`config.mk`:
```
export PLATFORM = asap7
export DESIGN_NAME = gpio_pin_filter22
export DESIGN_NICKNAME = d
export VERILOG_FILES = /design/src/rtl/gpio_pkg22.sv /design/src/rtl/gpio_pin_filter_bit22.sv /design/src/rtl/gpio_pin_filter22.sv
export SDC_FILE = /design/constraint.sdc
export NUM_CORES = 1
export LEC_CHECK = 0
export ABC_AREA = 0
export BUFFER_PORTS_ARGS = -buffer_cell BUFx2_ASAP7_75t_R
export CAP_MARGIN = 20
export CELL_PAD_IN_SITES_DETAIL_PLACEMENT = 1
export CELL_PAD_IN_SITES_GLOBAL_PLACEMENT = 2
export CORE_ASPECT_RATIO = 0.7
export CORE_MARGIN = 1.2
export CORE_UTILIZATION = 45
export CORNER = BC
export CTS_BUF_LIST = BUFx8_ASAP7_75t_R
export DETAILED_ROUTE_END_ITERATION = 6
export GPL_ROUTABILITY_DRIVEN = 0
export GPL_TIMING_DRIVEN = 1
export PLACE_DENSITY = 0.95
export SYNTH_ARGS = -nofsm -noshare
export SYNTH_HDL_FRONTEND = slang
export SYNTH_SLANG_ARGS = --single-unit
```
`constraint.sdc`:
```
# times in ps, capacitances in fF
create_clock -name pclk22 -period 600 [get_ports pclk22]
set_input_delay 60 -clock pclk22 [delete_from_list [all_inputs] [get_ports pclk22]]
set_output_delay 60 -clock pclk22 [all_outputs]
set_load 10 [all_outputs]
```
`src/rtl/gpio_pkg22.sv`:
```
`default_nettype none
// ============================================================================
// Module      : gpio_pkg22
// Description : Shared defaults for the GPIO pad input conditioning path.
//               GPIO_WIDTH        - default number of GPIO pins
//               GPIO_FILT_CNT_W   - default width of the stability counter
//               GPIO_FILT_CNT_MAX - saturation value of a default-width counter
// Revision    : 1.0 - initial release
// ============================================================================
package gpio_pkg22;

    localparam int GPIO_WIDTH      = 16;
    localparam int GPIO_FILT_CNT_W = 8;

    localparam logic [GPIO_FILT_CNT_W-1:0] GPIO_FILT_CNT_MAX = {GPIO_FILT_CNT_W{1'b1}};

endpackage : gpio_pkg22
`default_nettype wire

```
`src/rtl/gpio_pin_filter_bit22.sv`:
```
`default_nettype none
// ============================================================================
// Module      : gpio_pin_filter_bit22
// Description : One-pin input conditioner: two-flop synchroniser followed by
//               a stability-count glitch filter.
// Ports       : pclk22     in   clock, rising edge
//               reset22    in   synchronous active-high reset
//               pad_in22   in   raw asynchronous pad level
//               filt_en22  in   1 = filter, 0 = bypass (synchroniser only)
//               filt_len22 in   stability threshold (CNT_W bits)
//               pin_in22   out  filtered level, registered
//               chg22      out  1-cycle pulse when pin_in22 toggles
//               glitch22   out  1-cycle pulse when a pending change is dropped
// Revision    : 1.0 - initial release
// ============================================================================
module gpio_pin_filter_bit22
    import gpio_pkg22::*;
#(
    parameter int CNT_W = GPIO_FILT_CNT_W
) (
    input  logic             pclk22,
    input  logic             reset22,
    input  logic             pad_in22,
    input  logic             filt_en22,
    input  logic [CNT_W-1:0] filt_len22,
    output logic             pin_in22,
    output logic             chg22,
    output logic             glitch22
);

    localparam logic [CNT_W-1:0] C_CNT_MAX = {CNT_W{1'b1}};
    localparam logic [CNT_W-1:0] C_CNT_ONE = {{(CNT_W-1){1'b0}}, 1'b1};

    logic             r_s1;
    logic             r_s2;
    logic             r_out;
    logic [CNT_W-1:0] r_cnt;
    logic             r_chg;
    logic             r_glitch;

    logic             w_mismatch;
    logic [CNT_W-1:0] w_cnt_inc;

    // PENDING whenever the synchronised level differs from the output.
    assign w_mismatch = (r_s2 != r_out);

    // Counter holds at all-ones instead of wrapping, so a raised threshold
    // can never make a long-pending change look freshly started.
    assign w_cnt_inc = (r_cnt == C_CNT_MAX) ? r_cnt : (r_cnt + C_CNT_ONE);

    always_ff @(posedge pclk22) begin
        if (reset22) begin
            r_s1     <= 1'b0;
            r_s2     <= 1'b0;
            r_out    <= 1'b0;
            r_cnt    <= '0;
            r_chg    <= 1'b0;
            r_glitch <= 1'b0;
        end else begin
            r_s1     <= pad_in22;
            r_s2     <= r_s1;
            r_chg    <= 1'b0;
            r_glitch <= 1'b0;

            if (!filt_en22) begin
                // Bypass: follow the synchroniser; a pending count is simply
                // dropped without reporting it as a glitch.
                r_cnt <= '0;
                if (w_mismatch) begin
                    r_out <= r_s2;
                    r_chg <= 1'b1;
                end
            end else if (w_mismatch && (r_cnt >= filt_len22)) begin
                // >= so that lowering the threshold below a running count
                // accepts on the next mismatching sample.
                r_out <= r_s2;
                r_cnt <= '0;
                r_chg <= 1'b1;
            end else if (w_mismatch) begin
                r_cnt <= w_cnt_inc;
            end else begin
                r_cnt    <= '0;
                r_glitch <= (r_cnt != '0);
            end
        end
    end

    assign pin_in22 = r_out;
    assign chg22    = r_chg;
    assign glitch22 = r_glitch;

endmodule : gpio_pin_filter_bit22
`default_nettype wire

```
`src/rtl/gpio_pin_filter22.sv`:
```
`default_nettype none
// ============================================================================
// Module      : gpio_pin_filter22
// Description : GPIO pad input conditioning stage: WIDTH independent
//               synchroniser + glitch-filter channels feeding pin_in22.
// Ports       : pclk22     in   clock, rising edge
//               reset22    in   synchronous active-high reset
//               pad_in22   in   raw asynchronous pad levels [WIDTH]
//               filt_en22  in   per-pin filter enable, 0 = bypass [WIDTH]
//               filt_len22 in   shared stability threshold [CNT_W]
//               pin_in22   out  filtered levels, registered [WIDTH]
//               chg22      out  per-pin toggle strobes [WIDTH]
//               glitch22   out  per-pin glitch-reject strobes [WIDTH]
// Revision    : 1.0 - initial release
// ============================================================================
module gpio_pin_filter22
    import gpio_pkg22::*;
#(
    parameter int WIDTH = GPIO_WIDTH,
    parameter int CNT_W = GPIO_FILT_CNT_W
) (
    input  logic             pclk22,
    input  logic             reset22,
    input  logic [WIDTH-1:0] pad_in22,
    input  logic [WIDTH-1:0] filt_en22,
    input  logic [CNT_W-1:0] filt_len22,
    output logic [WIDTH-1:0] pin_in22,
    output logic [WIDTH-1:0] chg22,
    output logic [WIDTH-1:0] glitch22
);

    for (genvar gi = 0; gi < WIDTH; gi++) begin : g_pin
        gpio_pin_filter_bit22 #(
            .CNT_W (CNT_W)
        ) u_bit (
            .pclk22     (pclk22),
            .reset22    (reset22),
            .pad_in22   (pad_in22[gi]),
            .filt_en22  (filt_en22[gi]),
            .filt_len22 (filt_len22),
            .pin_in22   (pin_in22[gi]),
            .chg22      (chg22[gi]),
            .glitch22   (glitch22[gi])
        );
    end : g_pin

endmodule : gpio_pin_filter22
`default_nettype wire
```
==> impl_metrics.json, run 1 <==
{
  "fp-row-count": 59,
  "design_area_um2": 171,
  "syn_area_um2": 167,
  "insertion_delay_ps": 62,
  "root_buffer": "BUFx8",
  "rsz0062_at_grt": "false",
  "ios": 90,
  "tns_ps": 0,
  "htreeDepth": 1,
  "synth-simple-area-share": 0.254,
  "wl_mm": 3.23,
  "drt-pass1-iter-count": 4,
  "fin_cells": 1374,
  "seqCellArea_um2": 60.7,
  "portBuffers": 89,
  "antenna_cells": 0,
  "cpLargestDelayFamily": "compound AO/OA/AOI/OAI gates",
  "route.detailed.drc": 0,
  "final_util": 0.468,
  "setup_ws_ps": 361,
  "tritoncts": "built",
  "syn-num-nets": 1319,
  "yosys.area.top_type": "DFFHQNx1",
  "post-cts-setup-buffers": 0,
  "crit_path_end_kind": "flop",
  "synthAdderAreaFrac": 0.0188,
  "finClkSkew_ps": 3.63,
  "ctsHoldBuffers": 0,
  "vdd_drop_max_mv": 1.62,
  "crit_fanout": 39,
  "power_frac_seq": 0.506,
  "power_density_mw_per_mm2": 6280,
  "power.internal_uw": 815,
  "routed_via_density": 7.94,
  "fin_nets": 1284,
  "die_h_um": 18.5,
  "routed-via-count": 10900,
  "p_sw_frac": 0.240,
  "synth-async-reset-ratio": 0,
  "maxSlewViolCount": 0,
  "clock_power_share": 0.386,
  "cellLeakagePower_nw": 108,
  "max_freq_mhz": 4180,
  "numClockSinks": 208,
  "relSlewSlack": 0.303,
  "cts_max_path_buffers": 3,
  "cp-start-kind": "input port",
  "worstHoldPathType": "in2reg",
  "switchingPower_uw": 258,
  "yosys.area.top_type_share": 0.363,
  "crit_top_cell": "OA211x2",
  "grt_max_degree": 49,
  "worst_pin_slew_ps": 223,
  "finalCriticalPeriod_ps": 239,
  "hold_viol": 0,
  "ys_types": 35,
  "clk_pin_slew_ps": 12,
  "multi_input_area_um2": 90.4,
  "post_cts_resized": 0,
  "power_mw": 1.07,
  "placed_area_um2": 165,
  "fin_crit_sh": 0.399,
  "crit_chain": "BUFx2, XNOR2x2, OR3x1, OA211x2, OA211x2, OA211x2",
  "setup_viol": 0,
  "ys.flop_type": "DFFHQNx1",
  "synth_commonest_cells": "208 x DFFHQNx1, 135 x BUFx2, 99 x INVx1",
  "drive_gt1_frac": 0.387,
  "post-dp-hpwl_mm": 2.21,
  "final_antenna_net_count": 0,
  "gr-usage-all-layers": 0.0813,
  "synth_xor_area_frac": 0.0868,
  "yosysMostFrequentCell": "DFFHQNx1",
  "drt_iter0_drc": 294,
  "maxCapViolCount": 0,
  "die_area_um2": 471,
  "die_w_um": 25.4,
  "required_ps": 657,
  "cp_num_buf_inv": 1,
  "ys_seq_area_frac": 0.363,
  "cts_inserted_buffers": 24,
  "synth_comb_area_leader": "simple AND/OR/NAND/NOR gates",
  "status": "complete, no violations",
  "grt_pass1_wl_mm": 5.11,
  "post-place-ws_ps": 290,
  "holdWs_ps": 8.43,
  "syn_inst": 1277,
  "pwr-share-comb": 0.108,
  "nFillCells": 2332,
  "postSynthAreaPerCell_um2": 0.131,
  "start_util": 0.457,
  "place_inst": 1334,
  "avgRoutedWirePerCell_um": 2.35,
  "max_stage_delay_ps": 68,
  "synthTopCellsByArea": "DFFHQNx1 36%, XNOR2x2 6.1%, BUFx2 5.9%",
  "crit_slowest_cell": "BUFx2",
  "synth_warnings": 1,
  "worst-setup-path-type": "in2reg",
  "synth-compound-area-share": 0.181,
  "grt-ovfl-total": 0,
  "core_area_um2": 366,
  "synth-seq-cells": 208,
  "grt_pass1_vias": 10300,
  "area_growth_pct": 2.37,
  "crit_arrival_ps": 296
}
## cell type report
type                    count  area share
clock inverters            10     0.00273
well taps                 118      0.0201
multi-input cells         819       0.528
inverters                  99      0.0253
flip-flops and latches    208       0.354
repair buffers             90      0.0384
clock buffers              30      0.0307
## sequential cells by signal (all words and copies together), names as in the netlist
name,flops
g_pin.u_bit.glitch22,16
g_pin.u_bit.r_cnt,128
g_pin.u_bit.r_s1,16
g_pin.u_bit.pin_in22,16
g_pin.u_bit.chg22,16
g_pin.u_bit.r_s2,16
## cells in the final DEF (no fill, tap or decap), types with 21 or more instances in the layout
cell	Yosys	routed
OA22x2	30	30
MAJx2	24	24
AND3x1	42	42
BUFx2	135	89
BUFx8	0	30
XNOR2x2	64	64
INVx1	99	108
OR4x1	27	27
OR3x1	67	67
OAI21x1	44	44
AND4x1	35	35
OR2x2	22	22
DFFHQNx1	208	208
NOR2x1	82	82
AND2x2	87	87
NAND2x1	46	46
OA211x2	81	81
OA21x2	34	34
XOR2x2	21	21
OR5x1	21	21
## cells by family (layout without fill, tap and decap cells)
logic type,after synthesis,in the layout
AO/OA/AOI/OAI,250,250
XOR/XNOR,90,90
buffers and inverters,250,229
AND/OR/NAND/NOR,455,455
flip-flops,208,208
adder cells (fa/ha/maj),24,24
## final timing paths
kind,start,endpoint,slack (ps),depth (start not counted)
setup / recovery,filt_len22[7],g_pin[7].u_bit.r_cnt[2],361,6
hold / removal,filt_en22[15],g_pin[15].u_bit.glitch22,8,2
setup reg to reg,g_pin[6].u_bit.r_cnt[6],g_pin[6].u_bit.r_cnt[3],385,5
hold reg to reg,g_pin[4].u_bit.r_s1,g_pin[4].u_bit.r_s2,32,1
## routing by layer
metal	global-route usage	wire length, um
M4	0.0182	232
M6	0	0
M7	0	0
M5	0.0192	117
M2	0.202	1370
M3	0.158	1510
## power by group through the flow
stage               registers, mW  clock network (mW)  logic, mW
finish                      0.543               0.414      0.116
global route                0.544               0.436      0.121
CTS                         0.544               0.418      0.117
detailed placement          0.559                   0      0.117
global placement            0.559                   0      0.115
floorplan                   0.557                   0      0.104
Note: power is estimated with default switching activity, not from simulation.
==> run 2, diff against run 1 <==
--- a/config.mk
+++ b/config.mk
@@ -12,13 +12,13 @@
 export CELL_PAD_IN_SITES_GLOBAL_PLACEMENT = 2
 export CORE_ASPECT_RATIO = 0.7
 export CORE_MARGIN = 1.2
-export CORE_UTILIZATION = 45
+export CORE_UTILIZATION = 42
 export CORNER = BC
 export CTS_BUF_LIST = BUFx8_ASAP7_75t_R
 export DETAILED_ROUTE_END_ITERATION = 6
 export GPL_ROUTABILITY_DRIVEN = 0
 export GPL_TIMING_DRIVEN = 1
-export PLACE_DENSITY = 0.95
+export PLACE_DENSITY = 0.91
 export SYNTH_ARGS = -nofsm -noshare
 export SYNTH_HDL_FRONTEND = slang
 export SYNTH_SLANG_ARGS = --single-unit
==> constraint.sdc (replaced) <==
# times in ps, capacitances in fF
create_clock -name pclk22 -period 245 [get_ports pclk22]
set_input_delay 24.5 -clock pclk22 [delete_from_list [all_inputs] [get_ports pclk22]]
set_output_delay 24.5 -clock pclk22 [all_outputs]
set_load 10 [all_outputs]
==> impl_metrics.json, run 2 (synthesis gave the netlist of run 1 again) <==
{
  "status": "complete, no violations",
  "grt-ovfl-total": 0,
  "maxCapViolCount": 0,
  "routed-via-count": 11300,
  "cts_inserted_buffers": 25,
  "crit_path_end_kind": "flop",
  "fp-row-count": 61,
  "ios": 90,
  "finClkSkew_ps": 5.92,
  "p_sw_frac": 0.244,
  "largest_register": "g_pin.u_bit.r_cnt",
  "required_ps": 308,
  "crit_chain": "XNOR2x2, OR3x1, OA211x2, OA211x2, OA211x2",
  "ctsHoldBuffers": 96,
  "worst-setup-path-type": "reg2reg",
  "hold_viol": 0,
  "relSlewSlack": 0.755,
  "avgRoutedWirePerCell_um": 2.26,
  "cts_max_path_buffers": 3,
  "worst_pin_slew_ps": 78.5,
  "fin_crit_sh": 0.843,
  "r2r-start": "g_pin[7].u_bit.r_cnt[6]",
  "drt-pass1-iter-count": 3,
  "final_cell_mix": "208 x DFFHQNx1, 186 x BUFx2, 103 x INVx1",
  "numClockSinks": 208,
  "cp_num_buf_inv": 0,
  "die_w_um": 26.2,
  "grt_pass1_vias": 10900,
  "area_growth_pct": 9.48,
  "htreeDepth": 1,
  "crit_arrival_ps": 269,
  "die_area_um2": 501,
  "route.detailed.drc": 0,
  "final_antenna_net_count": 0,
  "tritoncts": "built",
  "grt_max_degree": 33,
  "root_buffer": "BUFx8",
  "post-cts-setup-buffers": 0,
  "power_density_mw_per_mm2": 15100,
  "maxSlewViolCount": 0,
  "start_util": 0.427,
  "critPathLaunch": "g_pin[7].u_bit.r_cnt[6]",
  "vdd_drop_max_mv": 4.58,
  "antenna_cells": 0,
  "post-dp-hpwl_mm": 2.44,
  "drt_iter0_drc": 209,
  "largest_register_ffs": 128,
  "crit_top_cell": "OA211x2",
  "setup_ws_ps": 38.5,
  "cp-start-kind": "flop",
  "grt_pass1_wl_mm": 5.45,
  "post_cts_resized": 0,
  "portBuffers": 89,
  "fin_nets": 1421,
  "rsz0062_at_grt": "false",
  "power.internal_mw": 2.09,
  "clk_pin_slew_ps": 13,
  "setup_viol": 0,
  "clock_power_share": 0.400,
  "wl_mm": 3.43,
  "drive_gt1_frac": 0.452,
  "insertion_delay_ps": 65,
  "switchingPower_uw": 672,
  "post-place-ws_ps": 22.1,
  "die_h_um": 19.1,
  "max_stage_delay_ps": 57,
  "core_area_um2": 391,
  "crit_fanout": 8,
  "cellLeakagePower_nw": 118,
  "routed_via_density": 7.48,
  "max_freq_mhz": 4840,
  "pwr-share-comb": 0.118,
  "crit_slowest_cell": "DFFHQNx1",
  "hold_start": "reset22",
  "power_frac_seq": 0.482,
  "cpLargestDelayFamily": "compound AO/OA/AOI/OAI gates",
  "tns_ps": 0,
  "gr-usage-all-layers": 0.0813,
  "finalCriticalPeriod_ps": 207,
  "mostFrequentLayoutCell": "DFFHQNx1",
  "worstHoldPathType": "in2reg"
}
==> run 2: layout make-up <==
type | count | area, um2
fillers | 2495 | 208
multi-input cells | 819 | 90.4
flip-flops and latches | 208 | 60.7
repair buffers | 226 | 17.6
clock buffers | 33 | 5.77
inverters | 99 | 4.33
well taps | 122 | 3.56
clock inverters | 11 | 0.642
==> run 2: routing by layer <==
layer / vias to the layer above / global-route usage / routed length (um) / part of all wire
M1: 4569 / - / - / -
M2: 6297 / 0.193 / 1450 / 0.42
M7: - / 0 / 0 / 0
M3: 383 / 0.165 / 1650 / 0.48
M6: 0 / 0 / 0 / 0
M4: 100 / 0.0181 / 214 / 0.062
M5: 0 / 0.0178 / 110 / 0.032
==> run 2: through the flow <==
stage | area (um2) | std cells | hold slack [ps] | util | total power [mW]
global route | 183 | 1518 | 1.01 | 0.468 | 2.83
detailed placement | 170 | 1377 | 33.1 | 0.433 | 1.67
global placement | 170 | 1377 | 33.3 | 0.433 | 1.66
floorplan | 167 | 1277 | 24.0 | - | 1.62
CTS | 183 | 1517 | 0.0501 | 0.467 | 2.77
finish | 183 | 1518 | 2.61 | 0.468 | 2.76
==> run 2: power by group through the flow <==
stage | registers, mW | logic, mW | clock network [mW]
floorplan | 1.37 | 0.255 | 0
global placement | 1.37 | 0.295 | 0
detailed placement | 1.37 | 0.298 | 0
CTS | 1.33 | 0.328 | 1.11
global route | 1.33 | 0.341 | 1.16
finish | 1.33 | 0.326 | 1.10
==> run 2: final timing paths <==
| kind | to | slack (ps) | cells after the start |
|---|---|---|---|
| hold / removal | g_pin[11].u_bit.pin_in22 | 3 | 3 |
| setup / recovery | g_pin[7].u_bit.r_cnt[2] | 38 | 5 |
| setup reg to reg | g_pin[7].u_bit.r_cnt[2] | 38 | 5 |
| hold reg to reg | g_pin[12].u_bit.r_s2 | 32 | 1 |
==> run 2: tightest hold or removal path, delay by kind of cell <==
kind / cells / cell delay [ps]
AO/OA/AOI/OAI: 1 / 12
buffers and inverters: 2 / 35
==> run 3, diff against run 2 <==
==> constraint.sdc (replaced) <==
# times in ps, capacitances in fF
create_clock -name pclk22 -period 212 [get_ports pclk22]
set_input_delay 21.2 -clock pclk22 [delete_from_list [all_inputs] [get_ports pclk22]]
set_output_delay 21.2 -clock pclk22 [all_outputs]
set_load 10 [all_outputs]
==> impl_metrics.json, run 3 (synthesis gave the netlist of run 1 again) <==
{
  "die_h_um": 19.1,
  "max_freq_mhz": 5170,
  "maxSlewViolCount": 0,
  "cp-start-kind": "flop",
  "drt-pass1-iter-count": 4,
  "numClockSinks": 208,
  "switchingPower_uw": 783,
  "seqCellArea_um2": 60.7,
  "worstHoldPathType": "in2reg",
  "post-dp-hpwl_mm": 2.71,
  "drive_gt1_frac": 0.487,
  "multi_input_area_um2": 90.4,
  "mostFrequentLayoutCell": "DFFHQNx1",
  "core_area_um2": 391,
  "antenna_cells": 0,
  "hold_viol": 0,
  "cts_inserted_buffers": 25,
  "grt_max_degree": 22,
  "cts_max_path_buffers": 3,
  "routed_via_density": 7.44,
  "grt_pass1_wl_mm": 5.77,
  "pwr-share-comb": 0.129,
  "ios": 90,
  "crit_path_end_kind": "flop",
  "r2r-start": "g_pin[0].u_bit.r_cnt[6]",
  "portBuffers": 89,
  "fin_cells": 1627,
  "route.detailed.drc": 0,
  "grt_pass1_vias": 11600,
  "largest_register": "g_pin.u_bit.r_cnt",
  "power_frac_seq": 0.489,
  "start_util": 0.427,
  "rsz0062_at_grt": "false",
  "power_density_mw_per_mm2": 16300,
  "crit_fanout": 7,
  "tns_ps": 0,
  "placed_area_um2": 179,
  "final_antenna_net_count": 0,
  "place_inst": 1482,
  "grt-ovfl-total": 0,
  "r2r_setup_slack_ps": 19,
  "r2r-end": "g_pin[0].u_bit.r_cnt[3]",
  "hold_start": "filt_en22[15]",
  "clock_power_share": 0.381,
  "rr_worst_depth": 6,
  "drt_iter0_drc": 278,
  "clk_pin_slew_ps": 12,
  "post_cts_resized": 0,
  "required_ps": 272,
  "relSlewSlack": 0.849,
  "fin_crit_sh": 0.912,
  "nFillCells": 2548,
  "htreeDepth": 1,
  "routed-via-count": 12100,
  "final_cell_mix": "208 x DFFHQNx1, 190 x BUFx2, 129 x BUFx3",
  "worst_pin_slew_ps": 48.4,
  "avgRoutedWirePerCell_um": 2.25,
  "root_buffer": "BUFx8",
  "tritoncts": "built",
  "maxCapViolCount": 0,
  "vdd_drop_max_mv": 4.91,
  "power.internal_mw": 2.35,
  "die_area_um2": 501,
  "wl_mm": 3.66,
  "cellLeakagePower_nw": 132,
  "insertion_delay_ps": 64,
  "status": "complete, no violations",
  "holdWs_ps": 3.21,
  "die_w_um": 26.2,
  "fin_nets": 1530,
  "design_area_um2": 193,
  "fp-row-count": 61,
  "hold_end": "g_pin[15].u_bit.pin_in22",
  "p_sw_frac": 0.250,
  "worst-setup-path-type": "reg2reg",
  "area_growth_pct": 15.2,
  "crit_arrival_ps": 254,
  "finClkSkew_ps": 4.49,
  "finalCriticalPeriod_ps": 193,
  "setup_viol": 0,
  "gr-usage-all-layers": 0.0864,
  "whs_path_depth": 5,
  "largest_register_ffs": 128
}
## run 3: critical path: stages, from the launching register on
cell,delay [ps]
DFFHQNx1,47
XNOR2x2,29
OR3x1,21
OA211x2,24
OA211x2,36
BUFx3,17
AND2x2,14
## run 3: worst max-delay path by stage
stage               depth (start not counted)                     from                        to  slack (ps)
detailed placement                          7            filt_len22[6]  g_pin[10].u_bit.r_cnt[4]           2
CTS                                         6  g_pin[0].u_bit.r_cnt[6]   g_pin[0].u_bit.r_cnt[3]          19
global placement                            7            filt_len22[6]  g_pin[10].u_bit.r_cnt[3]           5
global route                                6  g_pin[0].u_bit.r_cnt[6]   g_pin[0].u_bit.r_cnt[3]          15
floorplan                                   6  g_pin[6].u_bit.r_cnt[7]   g_pin[6].u_bit.r_cnt[2]          10
finish                                      6  g_pin[0].u_bit.r_cnt[6]   g_pin[0].u_bit.r_cnt[3]          19
## run 3: area by class of cell
cell class | count | share of cell area
multi-input combinational | 819 | 0.470
sequential | 208 | 0.315
timing repair buffer | 335 | 0.143
clock buffer | 29 | 0.0264
inverter | 99 | 0.0225
tap | 122 | 0.0185
clock inverter | 15 | 0.00530
## run 3: through the flow
stage | utilization | setup WS [ps] | total power, mW
after floorplan | - | 9.95 | 1.87
after global placement | 0.458 | 4.89 | 1.95
after detailed placement | 0.458 | 1.70 | 1.95
after CTS | 0.492 | 18.6 | 3.15
after global routing | 0.492 | 15.1 | 3.22
final | 0.492 | 18.6 | 3.13
## run 3: timing repair
action                                 in CTS  in global routing
hold buffers                              101                  0
endpoints found under the hold margin      64                  0
setup buffers                               0                  0
## run 3: per-layer routing
| metal | wire length (um) | part of all wire | GRT usage | vias up |
|---|---|---|---|---|
| M7 | 0 | 0 | 0 | - |
| M6 | 0 | 0 | 0 | 0 |
| M5 | 126 | 0.034 | 0.0200 | 0 |
| M4 | 247 | 0.067 | 0.0179 | 106 |
| M3 | 1810 | 0.49 | 0.179 | 483 |
| M2 | 1480 | 0.41 | 0.202 | 6734 |
| M1 | - | - | - | 4788 |
## run 3: power by group through the flow
stage | Clock, mW | Combinational (mW) | Sequential, mW
final | 1.19 | 0.406 | 1.53
after detailed placement | 0 | 0.371 | 1.58
after floorplan | 0 | 0.295 | 1.58
after global placement | 0 | 0.367 | 1.58
after global routing | 1.26 | 0.422 | 1.53
after CTS | 1.21 | 0.407 | 1.53
